===== config.mk =====
export PLATFORM = ihp-sg13g2
export DESIGN_NAME = ex_mem_wb_buf
export DESIGN_NICKNAME = d
export VERILOG_FILES = /design/src/rtl/ex_mem_wb_buf_pkg.sv /design/src/rtl/ex_mem_wb_buf_timeout_cnt.sv /design/src/rtl/ex_mem_wb_buf.sv
export SDC_FILE = /design/constraint.sdc
export NUM_CORES = 1
export LEC_CHECK = 0
export ABC_AREA = 1
export BUFFER_PORTS_ARGS = -buffer_cell sg13g2_buf_2
export CORE_MARGIN = 20
export CORE_UTILIZATION = 35
export CTS_CLUSTER_DIAMETER = 40
export DETAILED_ROUTE_END_ITERATION = 10
export MAX_ROUTING_LAYER = Metal4
export PLACE_DENSITY = 0.57
export SYNTH_ARGS = -nofsm -noshare
export SYNTH_HDL_FRONTEND = slang
export SYNTH_SLANG_ARGS = --single-unit

===== constraint.sdc =====
create_clock -name CLOCK -period 2.2 [get_ports CLOCK]
set_input_delay 0.44 -clock CLOCK [delete_from_list [all_inputs] [get_ports CLOCK]]
set_output_delay 0.44 -clock CLOCK [all_outputs]
set_load 0.01 [all_outputs]

===== src/rtl/ex_mem_wb_buf_pkg.sv =====
// Shared opcode constants, state encoding and control-word decode for ex_mem_wb_buf.
package ex_mem_wb_buf_pkg;

    localparam logic [3:0] OP_LOAD   = 4'b1100;
    localparam logic [3:0] OP_STORE  = 4'b1000;
    localparam logic [3:0] OP_BRANCH = 4'b0100;

    typedef enum logic [1:0] {
        EMPTY = 2'd0,
        MEM   = 2'd1,
        DONE  = 2'd2
    } state_t;

    typedef struct packed {
        logic is_load;
        logic is_store;
        logic wb_en;
    } dec_t;

    function automatic dec_t decode_op(input logic [3:0] op);
        dec_t d;
        case (op)
            OP_LOAD:   d = '{is_load: 1'b1, is_store: 1'b0, wb_en: 1'b1};
            OP_STORE:  d = '{is_load: 1'b0, is_store: 1'b1, wb_en: 1'b0};
            OP_BRANCH: d = '{is_load: 1'b0, is_store: 1'b0, wb_en: 1'b0};
            default:   d = '{is_load: 1'b0, is_store: 1'b0, wb_en: 1'b1};
        endcase
        return d;
    endfunction

endpackage


===== src/rtl/ex_mem_wb_buf_timeout_cnt.sv =====
// Memory wait counter: clear on entry to MEM, count wait cycles, flag the last allowed one.
module ex_mem_timeout_cnt #(
    parameter int TIMEOUT = 15
) (
    input  logic clk,
    input  logic rst,
    input  logic in_clr,
    input  logic in_en,
    output logic out_tc
);

    localparam int               CNT_W = $clog2(TIMEOUT + 1);
    localparam logic [CNT_W-1:0] TERM  = CNT_W'(TIMEOUT - 1);
    localparam logic [CNT_W-1:0] ONE   = CNT_W'(1);

    logic [CNT_W-1:0] cnt_q;
    logic [CNT_W-1:0] cnt_d;

    // Next count: clear wins, then saturating increment.
    always_comb begin
        if (in_clr) begin
            cnt_d = '0;
        end else if (in_en && (cnt_q != TERM)) begin
            cnt_d = cnt_q + ONE;
        end else begin
            cnt_d = cnt_q;
        end
    end

    // Counter register.
    always_ff @(posedge clk or posedge rst) begin
        if (rst) begin
            cnt_q <= '0;
        end else begin
            cnt_q <= cnt_d;
        end
    end

    assign out_tc = (cnt_q == TERM);

endmodule


===== src/rtl/ex_mem_wb_buf.sv =====
// EX->MEM->WB buffer with valid/ready intake, wait-state memory port and one-cycle writeback.
// Define EX_MEM_WB_BUF_FWD_EN to add the forwarding / load-hazard outputs.
module ex_mem_wb_buf
    import ex_mem_wb_buf_pkg::*;
#(
    parameter int DATA_W  = 16,
    parameter int CNTRL_W = 16,
    parameter int REG_W   = 4,
    parameter int TIMEOUT = 15
) (
    input  logic               CLOCK,
    input  logic               in_rst,
    input  logic               in_valid,
    output logic               out_ready,
    input  logic [CNTRL_W-1:0] in_cntrl_ex,
    input  logic [DATA_W-1:0]  in_alu,
    input  logic [DATA_W-1:0]  in_op1_data,
    input  logic               in_flush,
    output logic               out_mem_req,
    output logic               out_cntrl_mem_read,
    output logic               out_cntrl_mem_write,
    output logic [DATA_W-1:0]  out_addr_mem,
    output logic [DATA_W-1:0]  out_data_mem,
    input  logic               in_mem_ack,
    input  logic [DATA_W-1:0]  in_mem_rdata,
    output logic               out_wb_valid,
    output logic               out_cntrl_m5,
    output logic [REG_W-1:0]   out_wb_reg,
    output logic [DATA_W-1:0]  out_m5,
    output logic               out_err
`ifdef EX_MEM_WB_BUF_FWD_EN
    ,
    output logic               out_fwd_valid,
    output logic [REG_W-1:0]   out_fwd_reg,
    output logic [DATA_W-1:0]  out_fwd_data,
    output logic               out_fwd_pending
`endif
);

    state_t             state_q, state_d;
    logic               is_load_q, is_load_d;
    logic               is_store_q, is_store_d;
    logic [REG_W-1:0]   wb_reg_q, wb_reg_d;
    logic [DATA_W-1:0]  alu_q, alu_d;
    logic [DATA_W-1:0]  op1_q, op1_d;
    logic               flushed_q, flushed_d;
    logic [DATA_W-1:0]  m5_q, m5_d;
    logic               cntrl_m5_q, cntrl_m5_d;
    logic               wb_valid_q, wb_valid_d;
    logic               err_q, err_d;
    logic               cnt_clr_s, cnt_en_s, cnt_tc_s;
    dec_t               dec_s;
    logic               unused_cntrl_s;

    assign unused_cntrl_s = ^in_cntrl_ex[CNTRL_W-5-REG_W:0];

    ex_mem_timeout_cnt #(.TIMEOUT(TIMEOUT)) u_timeout_cnt (
        .clk    (CLOCK),
        .rst    (in_rst),
        .in_clr (cnt_clr_s),
        .in_en  (cnt_en_s),
        .out_tc (cnt_tc_s)
    );

    // Next-state and capture logic for the single held entry.
    always_comb begin
        state_d    = state_q;
        is_load_d  = is_load_q;
        is_store_d = is_store_q;
        wb_reg_d   = wb_reg_q;
        alu_d      = alu_q;
        op1_d      = op1_q;
        flushed_d  = flushed_q;
        m5_d       = m5_q;
        cntrl_m5_d = cntrl_m5_q;
        wb_valid_d = 1'b0;
        err_d      = err_q;
        cnt_clr_s  = 1'b0;
        cnt_en_s   = 1'b0;
        dec_s      = decode_op(in_cntrl_ex[CNTRL_W-1 -: 4]);
        case (state_q)
            EMPTY, DONE: begin
                if (in_flush) begin
                    state_d   = EMPTY;
                    flushed_d = 1'b0;
                end else if (in_valid) begin
                    is_load_d  = dec_s.is_load;
                    is_store_d = dec_s.is_store;
                    wb_reg_d   = in_cntrl_ex[CNTRL_W-5 -: REG_W];
                    alu_d      = in_alu;
                    op1_d      = in_op1_data;
                    flushed_d  = 1'b0;
                    if (dec_s.is_load || dec_s.is_store) begin
                        state_d   = MEM;
                        cnt_clr_s = 1'b1;
                    end else begin
                        state_d    = DONE;
                        wb_valid_d = dec_s.wb_en;
                        m5_d       = in_alu;
                        cntrl_m5_d = 1'b1;
                    end
                end else begin
                    state_d = EMPTY;
                end
            end
            MEM: begin
                // A flush only marks the entry; the bus access still runs to completion.
                flushed_d = flushed_q | in_flush;
                if (in_mem_ack) begin
                    state_d = DONE;
                    if (is_load_q && !flushed_d) begin
                        wb_valid_d = 1'b1;
                        m5_d       = in_mem_rdata;
                        cntrl_m5_d = 1'b0;
                    end else begin
                        wb_valid_d = 1'b0;
                    end
                end else if (cnt_tc_s) begin
                    state_d = DONE;
                    err_d   = 1'b1;
                end else begin
                    cnt_en_s = 1'b1;
                end
            end
            default: begin
                state_d = EMPTY;
            end
        endcase
    end

    // Pipeline entry and writeback registers.
    always_ff @(posedge CLOCK or posedge in_rst) begin
        if (in_rst) begin
            state_q    <= EMPTY;
            is_load_q  <= 1'b0;
            is_store_q <= 1'b0;
            wb_reg_q   <= '0;
            alu_q      <= '0;
            op1_q      <= '0;
            flushed_q  <= 1'b0;
            m5_q       <= '0;
            cntrl_m5_q <= 1'b0;
            wb_valid_q <= 1'b0;
            err_q      <= 1'b0;
        end else begin
            state_q    <= state_d;
            is_load_q  <= is_load_d;
            is_store_q <= is_store_d;
            wb_reg_q   <= wb_reg_d;
            alu_q      <= alu_d;
            op1_q      <= op1_d;
            flushed_q  <= flushed_d;
            m5_q       <= m5_d;
            cntrl_m5_q <= cntrl_m5_d;
            wb_valid_q <= wb_valid_d;
            err_q      <= err_d;
        end
    end

    assign out_ready           = (state_q != MEM);
    assign out_mem_req         = (state_q == MEM);
    assign out_cntrl_mem_read  = (state_q == MEM) && is_load_q;
    assign out_cntrl_mem_write = (state_q == MEM) && is_store_q;
    assign out_addr_mem        = (state_q == MEM) ? alu_q : '0;
    assign out_data_mem        = ((state_q == MEM) && is_store_q) ? op1_q : '0;
    assign out_wb_valid        = wb_valid_q;
    assign out_cntrl_m5        = cntrl_m5_q;
    assign out_wb_reg          = wb_reg_q;
    assign out_m5              = m5_q;
    assign out_err             = err_q;

`ifdef EX_MEM_WB_BUF_FWD_EN
    assign out_fwd_valid   = wb_valid_q;
    assign out_fwd_reg     = wb_reg_q;
    assign out_fwd_data    = m5_q;
    assign out_fwd_pending = (state_q == MEM) && is_load_q && !flushed_q;
`endif

endmodule


===== ihp-sg13g2_excerpts/config.mk =====
# From ihp-sg13g2/config.mk (excerpt)
# A value set with ?= is a default, which the design's own settings replace.
export DONT_USE_CELLS += \
sg13g2_lgcp_1 \
sg13g2_sighold \
sg13g2_slgcp_1 \
sg13g2_dfrbp_2
export IO_PLACER_V ?= Metal2
export IO_PLACER_H ?= Metal3
export CORE_MARGIN ?= 17.5
export PLACE_DENSITY ?= 0.65
export MIN_ROUTING_LAYER    ?= Metal2
export MAX_ROUTING_LAYER    ?= Metal5

===== ihp-sg13g2_excerpts/tech.lef =====
# From ihp-sg13g2/lef/sg13g2_tech.lef (excerpt)
LAYER Metal2
  TYPE ROUTING ;
  DIRECTION VERTICAL ;
  PITCH 0.48 ;
  WIDTH 0.20 ;
END Metal2
LAYER Metal3
  TYPE ROUTING ;
  DIRECTION HORIZONTAL ;
  PITCH 0.42 ;
  WIDTH 0.20 ;
END Metal3
LAYER Metal4
  TYPE ROUTING ;
  DIRECTION VERTICAL ;
  PITCH 0.48 ;
  WIDTH 0.20 ;
END Metal4
LAYER Metal5
  TYPE ROUTING ;
  DIRECTION HORIZONTAL ;
  PITCH 0.42 ;
  WIDTH 0.20 ;
END Metal5
# From ihp-sg13g2/lef/sg13g2_stdcell.lef (excerpt)
SITE CoreSite
  CLASS CORE ;
  SIZE 0.48 BY 3.78 ;
END CoreSite

===== ihp-sg13g2_excerpts/setRC.tcl =====
# From ihp-sg13g2/setRC.tcl (excerpt)
# kohm/um and pF/um, for estimates until the routed wires are extracted.
set_layer_rc -layer Metal2 -resistance 2.53519E-03 -capacitance 1.69121E-04
set_layer_rc -layer Metal3 -resistance 1.54329E-03 -capacitance 1.82832E-04
set_layer_rc -layer Metal4 -resistance 6.31424E-04 -capacitance 1.66454E-04
set_layer_rc -layer Metal5 -resistance 6.84051E-04 -capacitance 8.57431E-05
set_wire_rc -signal -resistance 2.07259E-03 -capacitance 1.73072E-04
set_wire_rc -clock -resistance 2.48603E-03 -capacitance 1.44812E-04

===== ihp-sg13g2_excerpts/cells.lib =====
/* Excerpt of the cell library that the flow read, with its values unchanged. It holds, for a
   selection of cell families, the type with the most instances after synthesis (run 1). It also
   covers part of the worst setup path after layout (run 1). Some of that path's arcs have their
   delay table, in full. The other tables are samples, cut to their first index points. Everything
   else is left out. */
/* ihp-sg13g2/lib/sg13g2_stdcell_typ_1p20V_25C.lib */
library (sg13g2_stdcell_typ_1p20V_25C) {
  delay_model : table_lookup;
  capacitive_load_unit (1,pf);
  leakage_power_unit : "1pW";
  time_unit : "1ns";
  voltage_unit : "1V";
  nom_temperature : 25;
  nom_voltage : 1.2;
  operating_conditions (sg13g2_stdcell_typ_1p20V_25C) {
    process : 1;
    temperature : 25;
    voltage : 1.2;
  }
  lu_table_template (TIMING_DELAY_7x7ds1) {
    variable_1 : input_net_transition;
    variable_2 : total_output_net_capacitance;
  }
  power_lut_template (passive_POWER_7x1ds1) {
    variable_1 : input_transition_time;
  }
  cell (sg13g2_buf_1) {
    area : 7.2576;
    pin (X) {
      direction : "output";
      function : "A";
      max_capacitance : 0.3;
      timing () {
        related_pin : "A";
        timing_sense : positive_unate;
        timing_type : combinational;
        cell_fall (TIMING_DELAY_7x7ds1) {
          index_1 ("0.0186, 0.0966, 0.174, 0.3294, 0.6408, 1.263, 2.5074");
          index_2 ("0.001, 0.0234, 0.039, 0.0648, 0.108, 0.18, 0.3");
          values ( \
            "0.0526983, 0.107891, 0.142774, 0.200168, 0.296146, 0.455843, 0.722237", \
            "0.0854813, 0.142136, 0.177085, 0.234525, 0.330515, 0.491617, 0.756459", \
            "0.105421, 0.163464, 0.198522, 0.256115, 0.352066, 0.511884, 0.778005", \
            "0.132725, 0.194589, 0.229552, 0.287209, 0.383192, 0.54323, 0.809102", \
            "0.16867, 0.237272, 0.27227, 0.32979, 0.425438, 0.585066, 0.851331", \
            "0.212305, 0.292907, 0.329177, 0.387075, 0.482603, 0.641712, 0.908017", \
            "0.262584, 0.362418, 0.402889, 0.463657, 0.559591, 0.719389, 0.985341" \
          );
        }
      }
    }
    pin (A) {
      direction : "input";
      capacitance : 0.00226339;
    }
  }
  cell (sg13g2_dfrbpq_1) {
    area : 48.9888;
    cell_leakage_power : 510.516;
    pin (Q) {
      direction : "output";
      function : "IQ";
      max_capacitance : 0.3;
      timing () {
        related_pin : "CLK";
        timing_sense : non_unate;
        timing_type : rising_edge;
        cell_rise (TIMING_DELAY_7x7ds1) {
          index_1 ("0.0186, 0.0966, 0.174, 0.3294, 0.6408, 1.263, 2.5074");
          index_2 ("0.001, 0.0234, 0.039, 0.0648, 0.108, 0.18, 0.3");
          values ( \
            "0.156312, 0.221556, 0.264872, 0.336742, 0.456284, 0.655461, 0.98727", \
            "0.193883, 0.259702, 0.303134, 0.374646, 0.494267, 0.693571, 1.02603", \
            "0.219552, 0.28525, 0.328671, 0.400172, 0.519756, 0.718981, 1.05283", \
            "0.258003, 0.323679, 0.367198, 0.438686, 0.558207, 0.75734, 1.0894", \
            "0.313349, 0.378983, 0.422406, 0.494019, 0.613563, 0.812697, 1.14462", \
            "0.389671, 0.455303, 0.498808, 0.570266, 0.689911, 0.889149, 1.22102", \
            "0.492522, 0.55849, 0.601935, 0.673454, 0.793027, 0.992345, 1.32417" \
          );
        }
      }
    }
    pin (CLK) {
      direction : "input";
      capacitance : 0.00276968;
      internal_power () {
        rise_power (passive_POWER_7x1ds1) {
          index_1 ("0.0186, 0.0966, 0.174");
          values ( \
            "0.0110468, 0.0106605, 0.0106869" \
          );
        }
      }
    }
    pin (D) {
      direction : "input";
      capacitance : 0.00141962;
    }
    pin (RESET_B) {
      direction : "input";
      capacitance : 0.00508666;
    }
    ff (IQ,IQN) {
      clear : "RESET_B'";
      clocked_on : "CLK";
      next_state : "D";
    }
  }
  cell (sg13g2_nand2_1) {
    area : 7.2576;
    cell_leakage_power : 81.2456;
    pin (Y) {
      direction : "output";
      function : "!(A*B)";
      max_capacitance : 0.3;
    }
    pin (A) {
      direction : "input";
      capacitance : 0.00288593;
    }
    pin (B) {
      direction : "input";
      capacitance : 0.00297812;
    }
  }
  cell (sg13g2_o21ai_1) {
    area : 9.072;
    cell_leakage_power : 126.64;
    pin (Y) {
      direction : "output";
      function : "!((A1+A2)*B1)";
      max_capacitance : 0.3;
    }
    pin (A1) {
      direction : "input";
      capacitance : 0.00337155;
    }
    pin (A2) {
      direction : "input";
      capacitance : 0.0033406;
    }
    pin (B1) {
      direction : "input";
      capacitance : 0.00320963;
    }
  }
}

Word-level counts from Yosys, hierarchy flattened. Index checks and enable logic that the tools add are counted.

Bits in registers: 64. Input port bits: 69. Output and inout bits: 59. Logic and storage cells: 84.

$add $sub $neg: 1. Equal/unequal tests: 15. Mux-type cells: 39. Bitwise gates (word level): 3. Reductions and logical operators: 14.

Operators with widths (number): $mux 16 (7); $pmux 16 s2 (1); $mux 1 (19); $eq 4x4->1 const B (3); $mux 2 (5); $pmux 3 s3 (1); $mux 4 (2); $ne 2x1->1 const B (3); $ne 2x2->1 const B (3); $pmux 1 s2 (3); $reduce_and 3->1 (2); $reduce_and 6->1 (1); $add 4x1->4 const B (1); $eq 4x3->1 const B (1); $logic_and 1x1->1 (4); $ne 4x4->1 const B (1); $pmux 2 s2 (1); $reduce_bool 2->1 (2); $ne 3x1->1 const B (1); $ne 3x3->1 const B (1); $eq 2x1->1 const B (1); $eq 2x2->1 const B (1); $logic_not 2->1 (1); $not 1->1 (2); other kinds (5) (5).

Depth between registers and ports, before layout. Gate-level depths: netlist (run 1).

Word-level depth: 8. Depth in mapped cells: 8. Mapped depth without buffers: 7.

Hierarchy. Synthesis (run 1) repeated with hierarchy kept, for this count alone.

Cell total of the unflattened synthesis: 347. Area, all modules: 5517.6 µm².

By module, submodules not included: ex_mem_wb_buf (instances 1, cells an instance 320, area an instance 5142.0 µm², sequential area each 2939.3 µm²); ex_mem_timeout_cnt (instances 1, cells an instance 27, area an instance 375.6 µm², sequential area each 196.0 µm²).

Worst setup path after synthesis (run 1). Ideal clock, no wire load.

Kind: reg-to-output. Start: reg state_q[0]. End: out out_data_mem[0]. Arrival: 0.782 ns. Required time: 1.760 ns. Setup slack: 0.978 ns. Stages on the path, launching flop included: 7. Path buffers: 2. Path through: dfrbpq_1 > inv_1 > nor2_1 > buf_2 > nand2_2 > buf_2 > nor2_1.

Cells in the longest elaborated chain, start to end: 3.

Ends and longest elaborated chain: start, declared (line ex_mem_wb_buf.sv:40) `state_t state_q, state_d;`; start signal, assigned (line ex_mem_wb_buf.sv:146) `state_q <= state_d;`; $eq 2x1->1 (line ex_mem_wb_buf.sv:165) `assign out_data_mem = ((state_q == MEM) && is_store_q) ? op1_q : '0;`; $logic_and 1x1->1 (line ex_mem_wb_buf.sv:165); $mux 16 (line ex_mem_wb_buf.sv:165); end, declared (line ex_mem_wb_buf.sv:23) `output logic [DATA_W-1:0] out_data_mem,`.

No other way between the ends.

Worst setup path in the final report (run 1).
Start: reg state_q[0]. End: out out_data_mem[8].

The elaborated chain is that of the path after synthesis.

Cells and area after synthesis (run 1), for the excerpt's cell types.
Instances and area: nand2_1 (number 87, area of all instances 631.4 µm²); dfrbpq_1 (number 64, area of all instances 3135.3 µm²); o21ai_1 (number 47, area of all instances 426.4 µm²); buf_1 (number 7, area of all instances 50.8 µm²); other types (18) (number 143, area of all instances 1264.6 µm²); all cells (number 348, area of all instances 5508.5 µm²).

Worst setup path after layout (run 1), arc by arc. Loads are pin plus wire capacitance. Wire resistance can move a delay away from a plain table lookup.

Kind: reg-to-output. Clock arrival at the launching flip-flop: 0.3267 ns.

Arcs: dfrbpq_1 (arc CLK -> Q, transitions rise -> rise, input wire delay 0.0000 ns, input slew 0.0302 ns, output load 0.0163 pF, cell delay 0.2066 ns); inv_1 (arc A -> Y, transitions rise -> fall, input wire delay 0.0001 ns, input slew 0.0744 ns, output load 0.0085 pF, cell delay 0.0577 ns); nor2_1 (arc B -> Y, transitions fall -> rise, input wire delay 0.0001 ns, input slew 0.0415 ns, output load 0.0264 pF, cell delay 0.1957 ns); nand2_2 (arc A -> Y, transitions rise -> fall, input wire delay 0.0002 ns, input slew 0.2288 ns, output load 0.0231 pF, cell delay 0.1427 ns); buf_1 (arc A -> X, transitions fall -> fall, input wire delay 0.0005 ns, input slew 0.1128 ns, output load 0.0300 pF, cell delay 0.1612 ns); nor2_1 (arc B -> Y, transitions fall -> rise, input wire delay 0.0001 ns, input slew 0.0992 ns, output load 0.0042 pF, cell delay 0.0797 ns); buf_2 (arc A -> X, transitions rise -> rise, input wire delay 0.0000 ns, input slew 0.0665 ns, output load 0.0154 pF, cell delay 0.1012 ns).

Arrival: 1.2727 ns. Required time: 1.7600 ns. Setup slack: 0.4873 ns.

==> results.yml, run 1 <==
status:
  status: "finished, violations left"
  violations: "max-fanout violations"
routing:
  wl_metal3_um: 6070
  ant_nets: 0
  wire_per_inst_um: 24.4
  vias_per_cell: 5.12
  drt-initial-drc-count: 91
  wl_metal4_um: 47
  wl_metal2_um: 6150
  drcViolationCount: 0
  vias: 2568
  firstDrtPassIters: 4
  wirelength_um: 12300
cts:
  cts_resized: 0
  cts_root_buf: "buf_4"
  cts_max_level: 4
  clk_pin_slew_ns: 0.03
  cts_setup_buffers: 0
  clock_latency_ns: 0.33
  cts_tree: "done"
  hold_buffers: 0
  cts_buffers: 17
  clockBufferDepth: 2
  cts_sinks: 64
timing:
  finalSetupViolCount: 0
  relSlewSlack_pct: 87.4
  rsz0062_at_grt: "no"
  hold_viol_final: 0
  min_period_over_period_pct: 77.8
  drv_fanout: 1
  slew_violations: 0
  finalSetupTns_ns: 0
  fmax_mhz: 584
  clock_skew_ns: 0.00212
  hold_ws_ns: 0.267
  tightest_slew_ns: 0.315
  min_period_ns: 1.71
place:
  io_buffers: 119
  gp_congestion: 0.696
  post_dp_cell_area_sq_um: 6680
  dp_hpwl_um: 10100
worst_setup_path:
  critPathMaxStageDelay_ns: 0.21
  slowest_stage: "dfrbpq_1"
  r2r_start: "state_q[0]$_DFFE_PP0P_"
  startpoint: "state_q[0]$_DFFE_PP0P_"
  worst_setup_path_start_kind: "register"
  cp-end-kind: "output pin"
  cp.required_ns: 1.76
  timing_worst_setup_path_type: "register to output pin"
  crit_chain: "inv_1 > nor2_1 > nand2_2 > buf_1 > nor2_1 > buf_2"
  cp_max_fo: 8
  worst_ep_arrival_time_ns: 1.27
  crit_top_cell: "nor2_1"
synth:
  synth-xor-area-share_pct: 0.527
  yosys_warnings: 1
  synth_top_area_share_pct: 56.9
  synth_cell_types: 22
  synth.cell_area_sq_um: 5510
  synth_top_cell_by_area: "dfrbpq_1"
  syn-mean-instance-area_sq_um: 15.8
  synth_mux_area_share_pct: 3.62
  synthCells: 348
  yosys.area_share.simple_pct: 23.2
  ys_seq_area_share_pct: 56.9
  synth_compound_area_share_pct: 8.47
  synth_comb_area_leader: "simple AND/OR/NAND/NOR gates"
  synth-seq-cells: 64
  synth_nets: 417
  synth_area_leaders: "dfrbpq_1 (57%), nand2_1 (11%), o21ai_1 (7.7%), inv_1 (4.2%), mux2_1 (3.6%)"
global_route:
  grt_overflow: 0
  grt_pass1_vias: 2800
  antenna_found_initial: 0
  grt_max_degree: 17
  grt_pass1_wl_um: 18300
  grt_util_all_layers_pct: 8.45
power_and_ir_drop:
  power.density_nw_per_um2: 420
  peakVddDrop_mv: 7.21
  leakagePower_nw: 538
  power_mw: 2.97
run:
  maxCapViolCount: 0
layout:
  layout_commonest_cell: "buf_2"
  fin_area_sq_um: 7070
  area.growth.synth_to_final_pct: 28.4
  finalNetCount: 573
  fin_util_pct: 46.7
  drive_gt1_share_pct: 29.1
  antenna-diode-count: 0
  mostFrequentLayoutCells: "buf_2 (121), nand2_1 (87), dfrbpq_1 (64)"
floorplan:
  row_count: 32
  start_util_pct: 36.4
  die_x_um: 165
  coreArea_sq_um: 15200
  dieArea_sq_um: 27400
  taps: 0
  die_height_um: 165
  io_pins: 128
hold_path:
  hp-start: "in_cntrl_ex[14]"
  hold_path.class: "input port to register"
## where the power goes
part | internal [mW] | total, mW | switching, mW
sequential | 1.77 | 1.82 | 0.0509
combinational | 0.158 | 0.302 | 0.144
clock | 0.546 | 0.851 | 0.305
## cell usage after synthesis (all sizes together)
library cell	n
inv	43
a21oi	3
buf	17
nand2b	1
xnor2	2
mux2	11
nand3b	1
o21ai	47
nor3	3
nor2	21
dfrbpq	64
nand3	20
nor2b	22
nand2	92
a21o	1
## path summary, 6_finish.rpt
path,slack (ns),depth (start not counted),to
min in group asynchronous,0.38,2,alu_q[9]$_DFFE_PP0P_
max in group asynchronous,1.28,5,op1_q[12]$_DFFE_PP0P_
setup / recovery,0.49,6,out_data_mem[8]
hold / removal,0.27,2,is_store_q$_DFFE_PP0P_
setup reg to reg,0.91,6,op1_q[1]$_DFFE_PP0P_
hold reg to reg,0.28,1,out_err$_DFFE_PP0P_
## logic make-up after synthesis
family / Yosys count
simple gates: 160
flops: 64
compound gates: 51
mux: 11
buf+inv: 60
xor+xnor: 2
## per-stage QoR
stage / instances / setup slack [ns]
6_report: 502 / 0.487
5_1_grt: 502 / 0.303
4_1_cts: 502 / 0.443
3_5_place_dp: 485 / 0.570
3_3_place_gp: 485 / 0.588
2_1_floorplan: 348 / 0.431
## critical path, delay by kind of cell, from the launching register on
| family | cells | cell delay, ns |
|---|---|---|
| buf+inv | 3 | 0.32 |
| simple gates | 3 | 0.42 |
| flops | 1 | 0.21 |
## per-layer routing
layer	share of wire, %	track usage, %	vias to the layer above
Metal2	50	13.8	1098
Metal4	0.38	0	0
Metal1	-	-	1452
Metal3	49	10.9	18
Metal5	0	-	-
## cell type report
type / instances / area, sq um
multi-input cells: 224 / 1970
repair buffers: 154 / 1340
inverters: 43 / 236
clock buffers: 17 / 392
fillers: 955 / 8080
flip-flops and latches: 64 / 3140
Power figures use the tool's default switching activity.
==> run 2: changes to the inputs <==
Settings changed: PLACE_DENSITY 0.57 to 0.6.
Clock period 2.2 ns to 1.5 ns, I/O delays scaled along.
==> results.yml, run 2 (synthesis results as in run 1) <==
timing:
  hold_viol_final: 0
  rsz0062_at_grt: "no"
  finalSetupTns_ns: 0
  worst_slack_ns: 0.119
  fmax_mhz: 724
  relSlewSlack_pct: 91.0
  finalSetupViolCount: 0
  min_period_over_period_pct: 92.1
  tightest_slew_ns: 0.227
  drv_fanout: 1
  clock_skew_ns: 0.00291
  slew_violations: 0
  min_period_ns: 1.38
cts:
  clk_pin_slew_ns: 0.03
  clockBufferDepth: 2
  cts_sinks: 64
  cts_tree: "done"
  cts_buffers: 17
  clock_latency_ns: 0.33
  cts_root_buf: "buf_4"
  cts_max_level: 4
power_and_ir_drop:
  power.density_nw_per_um2: 605
  peakVddDrop_mv: 12.9
  leakagePower_nw: 534
floorplan:
  taps: 0
  die_x_um: 165
  die_height_um: 165
  row_count: 32
  coreArea_sq_um: 15200
  start_util_pct: 36.4
  dieArea_sq_um: 27400
  io_pins: 128
routing:
  drt-initial-drc-count: 90
  drcViolationCount: 0
  vias: 2654
  firstDrtPassIters: 4
  wirelength_um: 12400
  ant_nets: 0
  vias_per_cell: 5.11
  wire_per_inst_um: 24.0
worst_setup_path:
  rrSetupSlack_ns: 0.39
  worst_setup_path_start_kind: "register"
  cp-end-kind: "output pin"
  cp_max_fo: 8
  worstSetupEndpoint: "out_data_mem[7]"
  worst_ep_arrival_time_ns: 1.08
  r2r_start: "state_q[0]$_DFFE_PP0P_"
  reg2reg_depth: 5
  cp.required_ns: 1.20
  rr_endpoint: "op1_q[11]$_DFFE_PP0P_"
  startpoint: "state_q[0]$_DFFE_PP0P_"
  timing_worst_setup_path_type: "register to output pin"
place:
  dp.cells: 494
  pre_cts_ws_ns: 0.189
  dp_hpwl_um: 10300
  gp_congestion: 0.689
  io_buffers: 119
run:
  maxCapViolCount: 0
global_route:
  grt_max_degree: 17
  grt_pass1_vias: 2862
  grt_pass1_wl_um: 18300
  antenna_found_initial: 0
  grt_overflow: 0
  grt_util_all_layers_pct: 8.54
layout:
  nFillCells: 931
  drive_gt1_share_pct: 29.7
  layout_commonest_cell: "buf_2"
  finalNetCount: 590
  antenna-diode-count: 0
  area.growth.synth_to_final_pct: 31.0
  stdcell_count: 519
  mostFrequentLayoutCells: "buf_2 (125), nand2_1 (87), dfrbpq_1 (63)"
status:
  violations: "max-fanout violations"
  status: "finished, violations left"
hold_path:
  holdPathStages: 2
  hold_path.class: "input port to register"
## run 2: repair_timing
item | CTS | global route
hold buffers | 0 | 0
setup buffers | 0 | 8
pin swaps | 0 | 3
endpoints found under the setup margin | 14 | 20
gates cloned | 0 | 0
resized for setup | 2 | 4
## run 2: worst min path at each step
stage | start | slack (ns) | to
final | in_cntrl_ex[14] | 0.13 | is_store_q$_DFFE_PP0P_
after global routing | in_op1_data[7] | 0.11 | op1_q[7]$_DFFE_PP0P_
after CTS | in_cntrl_ex[14] | 0.12 | is_store_q$_DFFE_PP0P_
after detailed placement | alu_q[8]$_DFFE_PP0P_ | 0.28 | alu_q[8]$_DFFE_PP0P_
after global placement | alu_q[15]$_DFFE_PP0P_ | 0.28 | alu_q[15]$_DFFE_PP0P_
after floorplan | alu_q[0]$_DFFE_PP0P_ | 0.27 | alu_q[0]$_DFFE_PP0P_
## run 2: final cells by class
cell class	count	area, sq um	area share [%]
flip-flops and latches	64	3140	43.5
clock buffers	17	392	5.43
inverters	43	238	3.29
multi-input cells	224	1970	27.4
repair buffers	171	1480	20.4
## run 2: through the flow
step	util, %	instance area [sq um]	hold WS (ns)	power, mW
finish	47.6	7220	0.133	4.37
global route	47.6	7220	0.111	4.53
CTS	47.1	7140	0.116	4.40
detailed placement	44.5	6750	0.281	3.15
global placement	44.5	6750	0.277	3.13
floorplan	-	5510	0.266	2.93
## run 2: layer usage
metal	share of wire (%)	routed length, um	GRT usage [%]	up-vias
Metal1	-	-	-	1489
Metal4	0.51	63	0	0
Metal3	50	6280	11.3	13
Metal5	0	0	-	-
Metal2	49	6100	13.5	1152
## run 2: critical path, stage by stage (launching register included)
cell and delay, ns:
dfrbpq_2 0.21, inv_1 0.06, nor2_2 0.10, nand2_2 0.11
buf_2 0.13, nor2_1 0.07, buf_2 0.10
## run 2: report_power, final
| group | switching [mW] | internal [mW] |
|---|---|---|
| Sequential | 0.0771 | 2.59 |
| Clock | 0.443 | 0.801 |
| Combinational | 0.216 | 0.237 |
==> run 3: changes to the inputs <==
Settings changed: PLACE_DENSITY 0.6 to 0.72.
==> results.yml, run 3 (synthesis results as in run 1) <==
status:
  status: "finished, violations left"
  violations: "max-fanout violations"
routing:
  ant_nets: 0
  wirelength_um: 12900
  drcViolationCount: 0
  drt-initial-drc-count: 131
  vias_per_cell: 5.25
  wire_per_inst_um: 25.0
  firstDrtPassIters: 6
  vias: 2704
power_and_ir_drop:
  power_frac_seq_pct: 60.8
  p_int_mw: 3.63
  power_frac_comb_pct: 10.4
  power_mw: 4.39
  switching_share_pct: 17.2
  power.density_nw_per_um2: 610
  pwr-share-clk_pct: 28.7
  peakVddDrop_mv: 11.6
  power.switching_mw: 0.755
  leakagePower_nw: 534
timing:
  min_period_over_period_pct: 93.3
  relSlewSlack_pct: 90.8
  finalSetupViolCount: 0
  clock_skew_ns: 0.00385
  hold_viol_final: 0
  rsz0062_at_grt: "no"
  min_period_ns: 1.40
  fmax_mhz: 715
  finalSetupTns_ns: 0
  drv_fanout: 1
  tightest_slew_ns: 0.231
  slew_violations: 0
layout:
  antenna-diode-count: 0
  mostFrequentLayoutCells: "buf_2 (128), nand2_1 (87), dfrbpq_1 (63)"
  register_area_sq_um: 3140
  finalNetCount: 586
  layout_commonest_cell: "buf_2"
  multi_input_area_sq_um: 1970
  drive_gt1_share_pct: 30.3
  area.growth.synth_to_final_pct: 30.4
  nFillCells: 942
worst_setup_path:
  cp-end-kind: "output pin"
  timing_worst_setup_path_type: "register to output pin"
  worst_ep_arrival_time_ns: 1.10
  r2r_start: "state_q[0]$_DFFE_PP0P_"
  cp.required_ns: 1.20
  rr_endpoint: "op1_q[3]$_DFFE_PP0P_"
  rrSetupSlack_ns: 0.36
  reg2reg_depth: 6
  worst_setup_path_start_kind: "register"
  cp_max_fo: 8
hold_path:
  hp-start: "in_cntrl_ex[14]"
  holdPathEnd: "is_store_q$_DFFE_PP0P_"
  holdPathStages: 2
  hold_path.class: "input port to register"
global_route:
  antenna_found_initial: 0
  grt_pass1_wl_um: 19100
  grt_pass1_vias: 2931
  grt_max_degree: 17
  grt_overflow: 0
  grt_util_all_layers_pct: 8.94
floorplan:
  taps: 0
  start_util_pct: 36.4
  io_pins: 128
  die_height_um: 165
  coreArea_sq_um: 15200
  die_x_um: 165
  row_count: 32
  dieArea_sq_um: 27400
cts:
  cts_tree: "done"
  hold_buffers: 0
  clk_pin_slew_ns: 0.03
  cts_max_level: 4
  cts_buffers: 17
  clock_latency_ns: 0.33
  clockBufferDepth: 2
  cts_sinks: 64
  cts_root_buf: "buf_4"
place:
  gp_congestion: 0.723
  io_buffers: 119
  dp_hpwl_um: 10600
run:
  maxCapViolCount: 0
run 3: cell count changes in the layout (fill, tap and decap cells not counted), sizes merged:
cell / previous run / this run
buf: 188 / 184
run 3: power by group through the flow:
stage	logic [mW]	registers, mW	clock network (mW)
2_1_floorplan	0.245	2.69	0
3_3_place_gp	0.449	2.68	0
3_5_place_dp	0.463	2.69	0
4_1_cts	0.466	2.67	1.29
5_1_grt	0.509	2.68	1.37
6_report	0.458	2.67	1.26
run 3: how the worst max path moves through the flow:
stage	cells after the start	from	to
after floorplan	6	state_q[0]$_DFFE_PP0P_	out_data_mem[0]
after global placement	7	in_flush	op1_q[3]$_DFFE_PP0P_
after detailed placement	7	in_flush	op1_q[3]$_DFFE_PP0P_
after CTS	6	state_q[0]$_DFFE_PP0P_	out_data_mem[3]
after global routing	6	state_q[1]$_DFFE_PP0P_	out_addr_mem[15]
final	6	state_q[1]$_DFFE_PP0P_	out_addr_mem[15]
run 3: through the flow:
step | setup WS [ns] | area (sq um) | utilization [%] | std cells | hold slack (ns)
finish | 0.101 | 7190 | 47.4 | 515 | 0.115
global route | 0.00686 | 7190 | 47.4 | 515 | 0.108
CTS | 0.0252 | 7170 | 47.3 | 515 | 0.107
detailed placement | 0.187 | 6740 | 44.5 | 493 | 0.276
global placement | 0.219 | 6740 | 44.5 | 493 | 0.274
floorplan | 0.418 | 5510 | - | 348 | 0.266
run 3: cell type report:
cell class	count	share of cell area, %
multi-input combinational	224	27.5
timing repair buffer	167	20.1
inverter	43	3.31
sequential	64	43.7
clock buffer	17	5.45
run 3: layer usage:
layer	GRT usage [%]	vias to the layer above	wire, um
Metal5	-	-	0
Metal4	0	0	84
Metal3	11.9	22	6720
Metal2	14.1	1203	6090
Metal1	-	1479	-
run 3: repair_timing:
action | 4_1_cts | 5_1_grt
setup buffers | 5 | 0
endpoints found under the setup margin | 14 | 21
gates resized for setup | 1 | 6
pin swaps | 2 | 1
run 3: worst max-delay path, cell delays in order, from the launching register on:
cell	delay (ns)
dfrbpq_1	0.19
inv_2	0.04
nand2_2	0.07
buf_2	0.09
buf_1	0.14
nor2b_1	0.12
buf_2	0.12
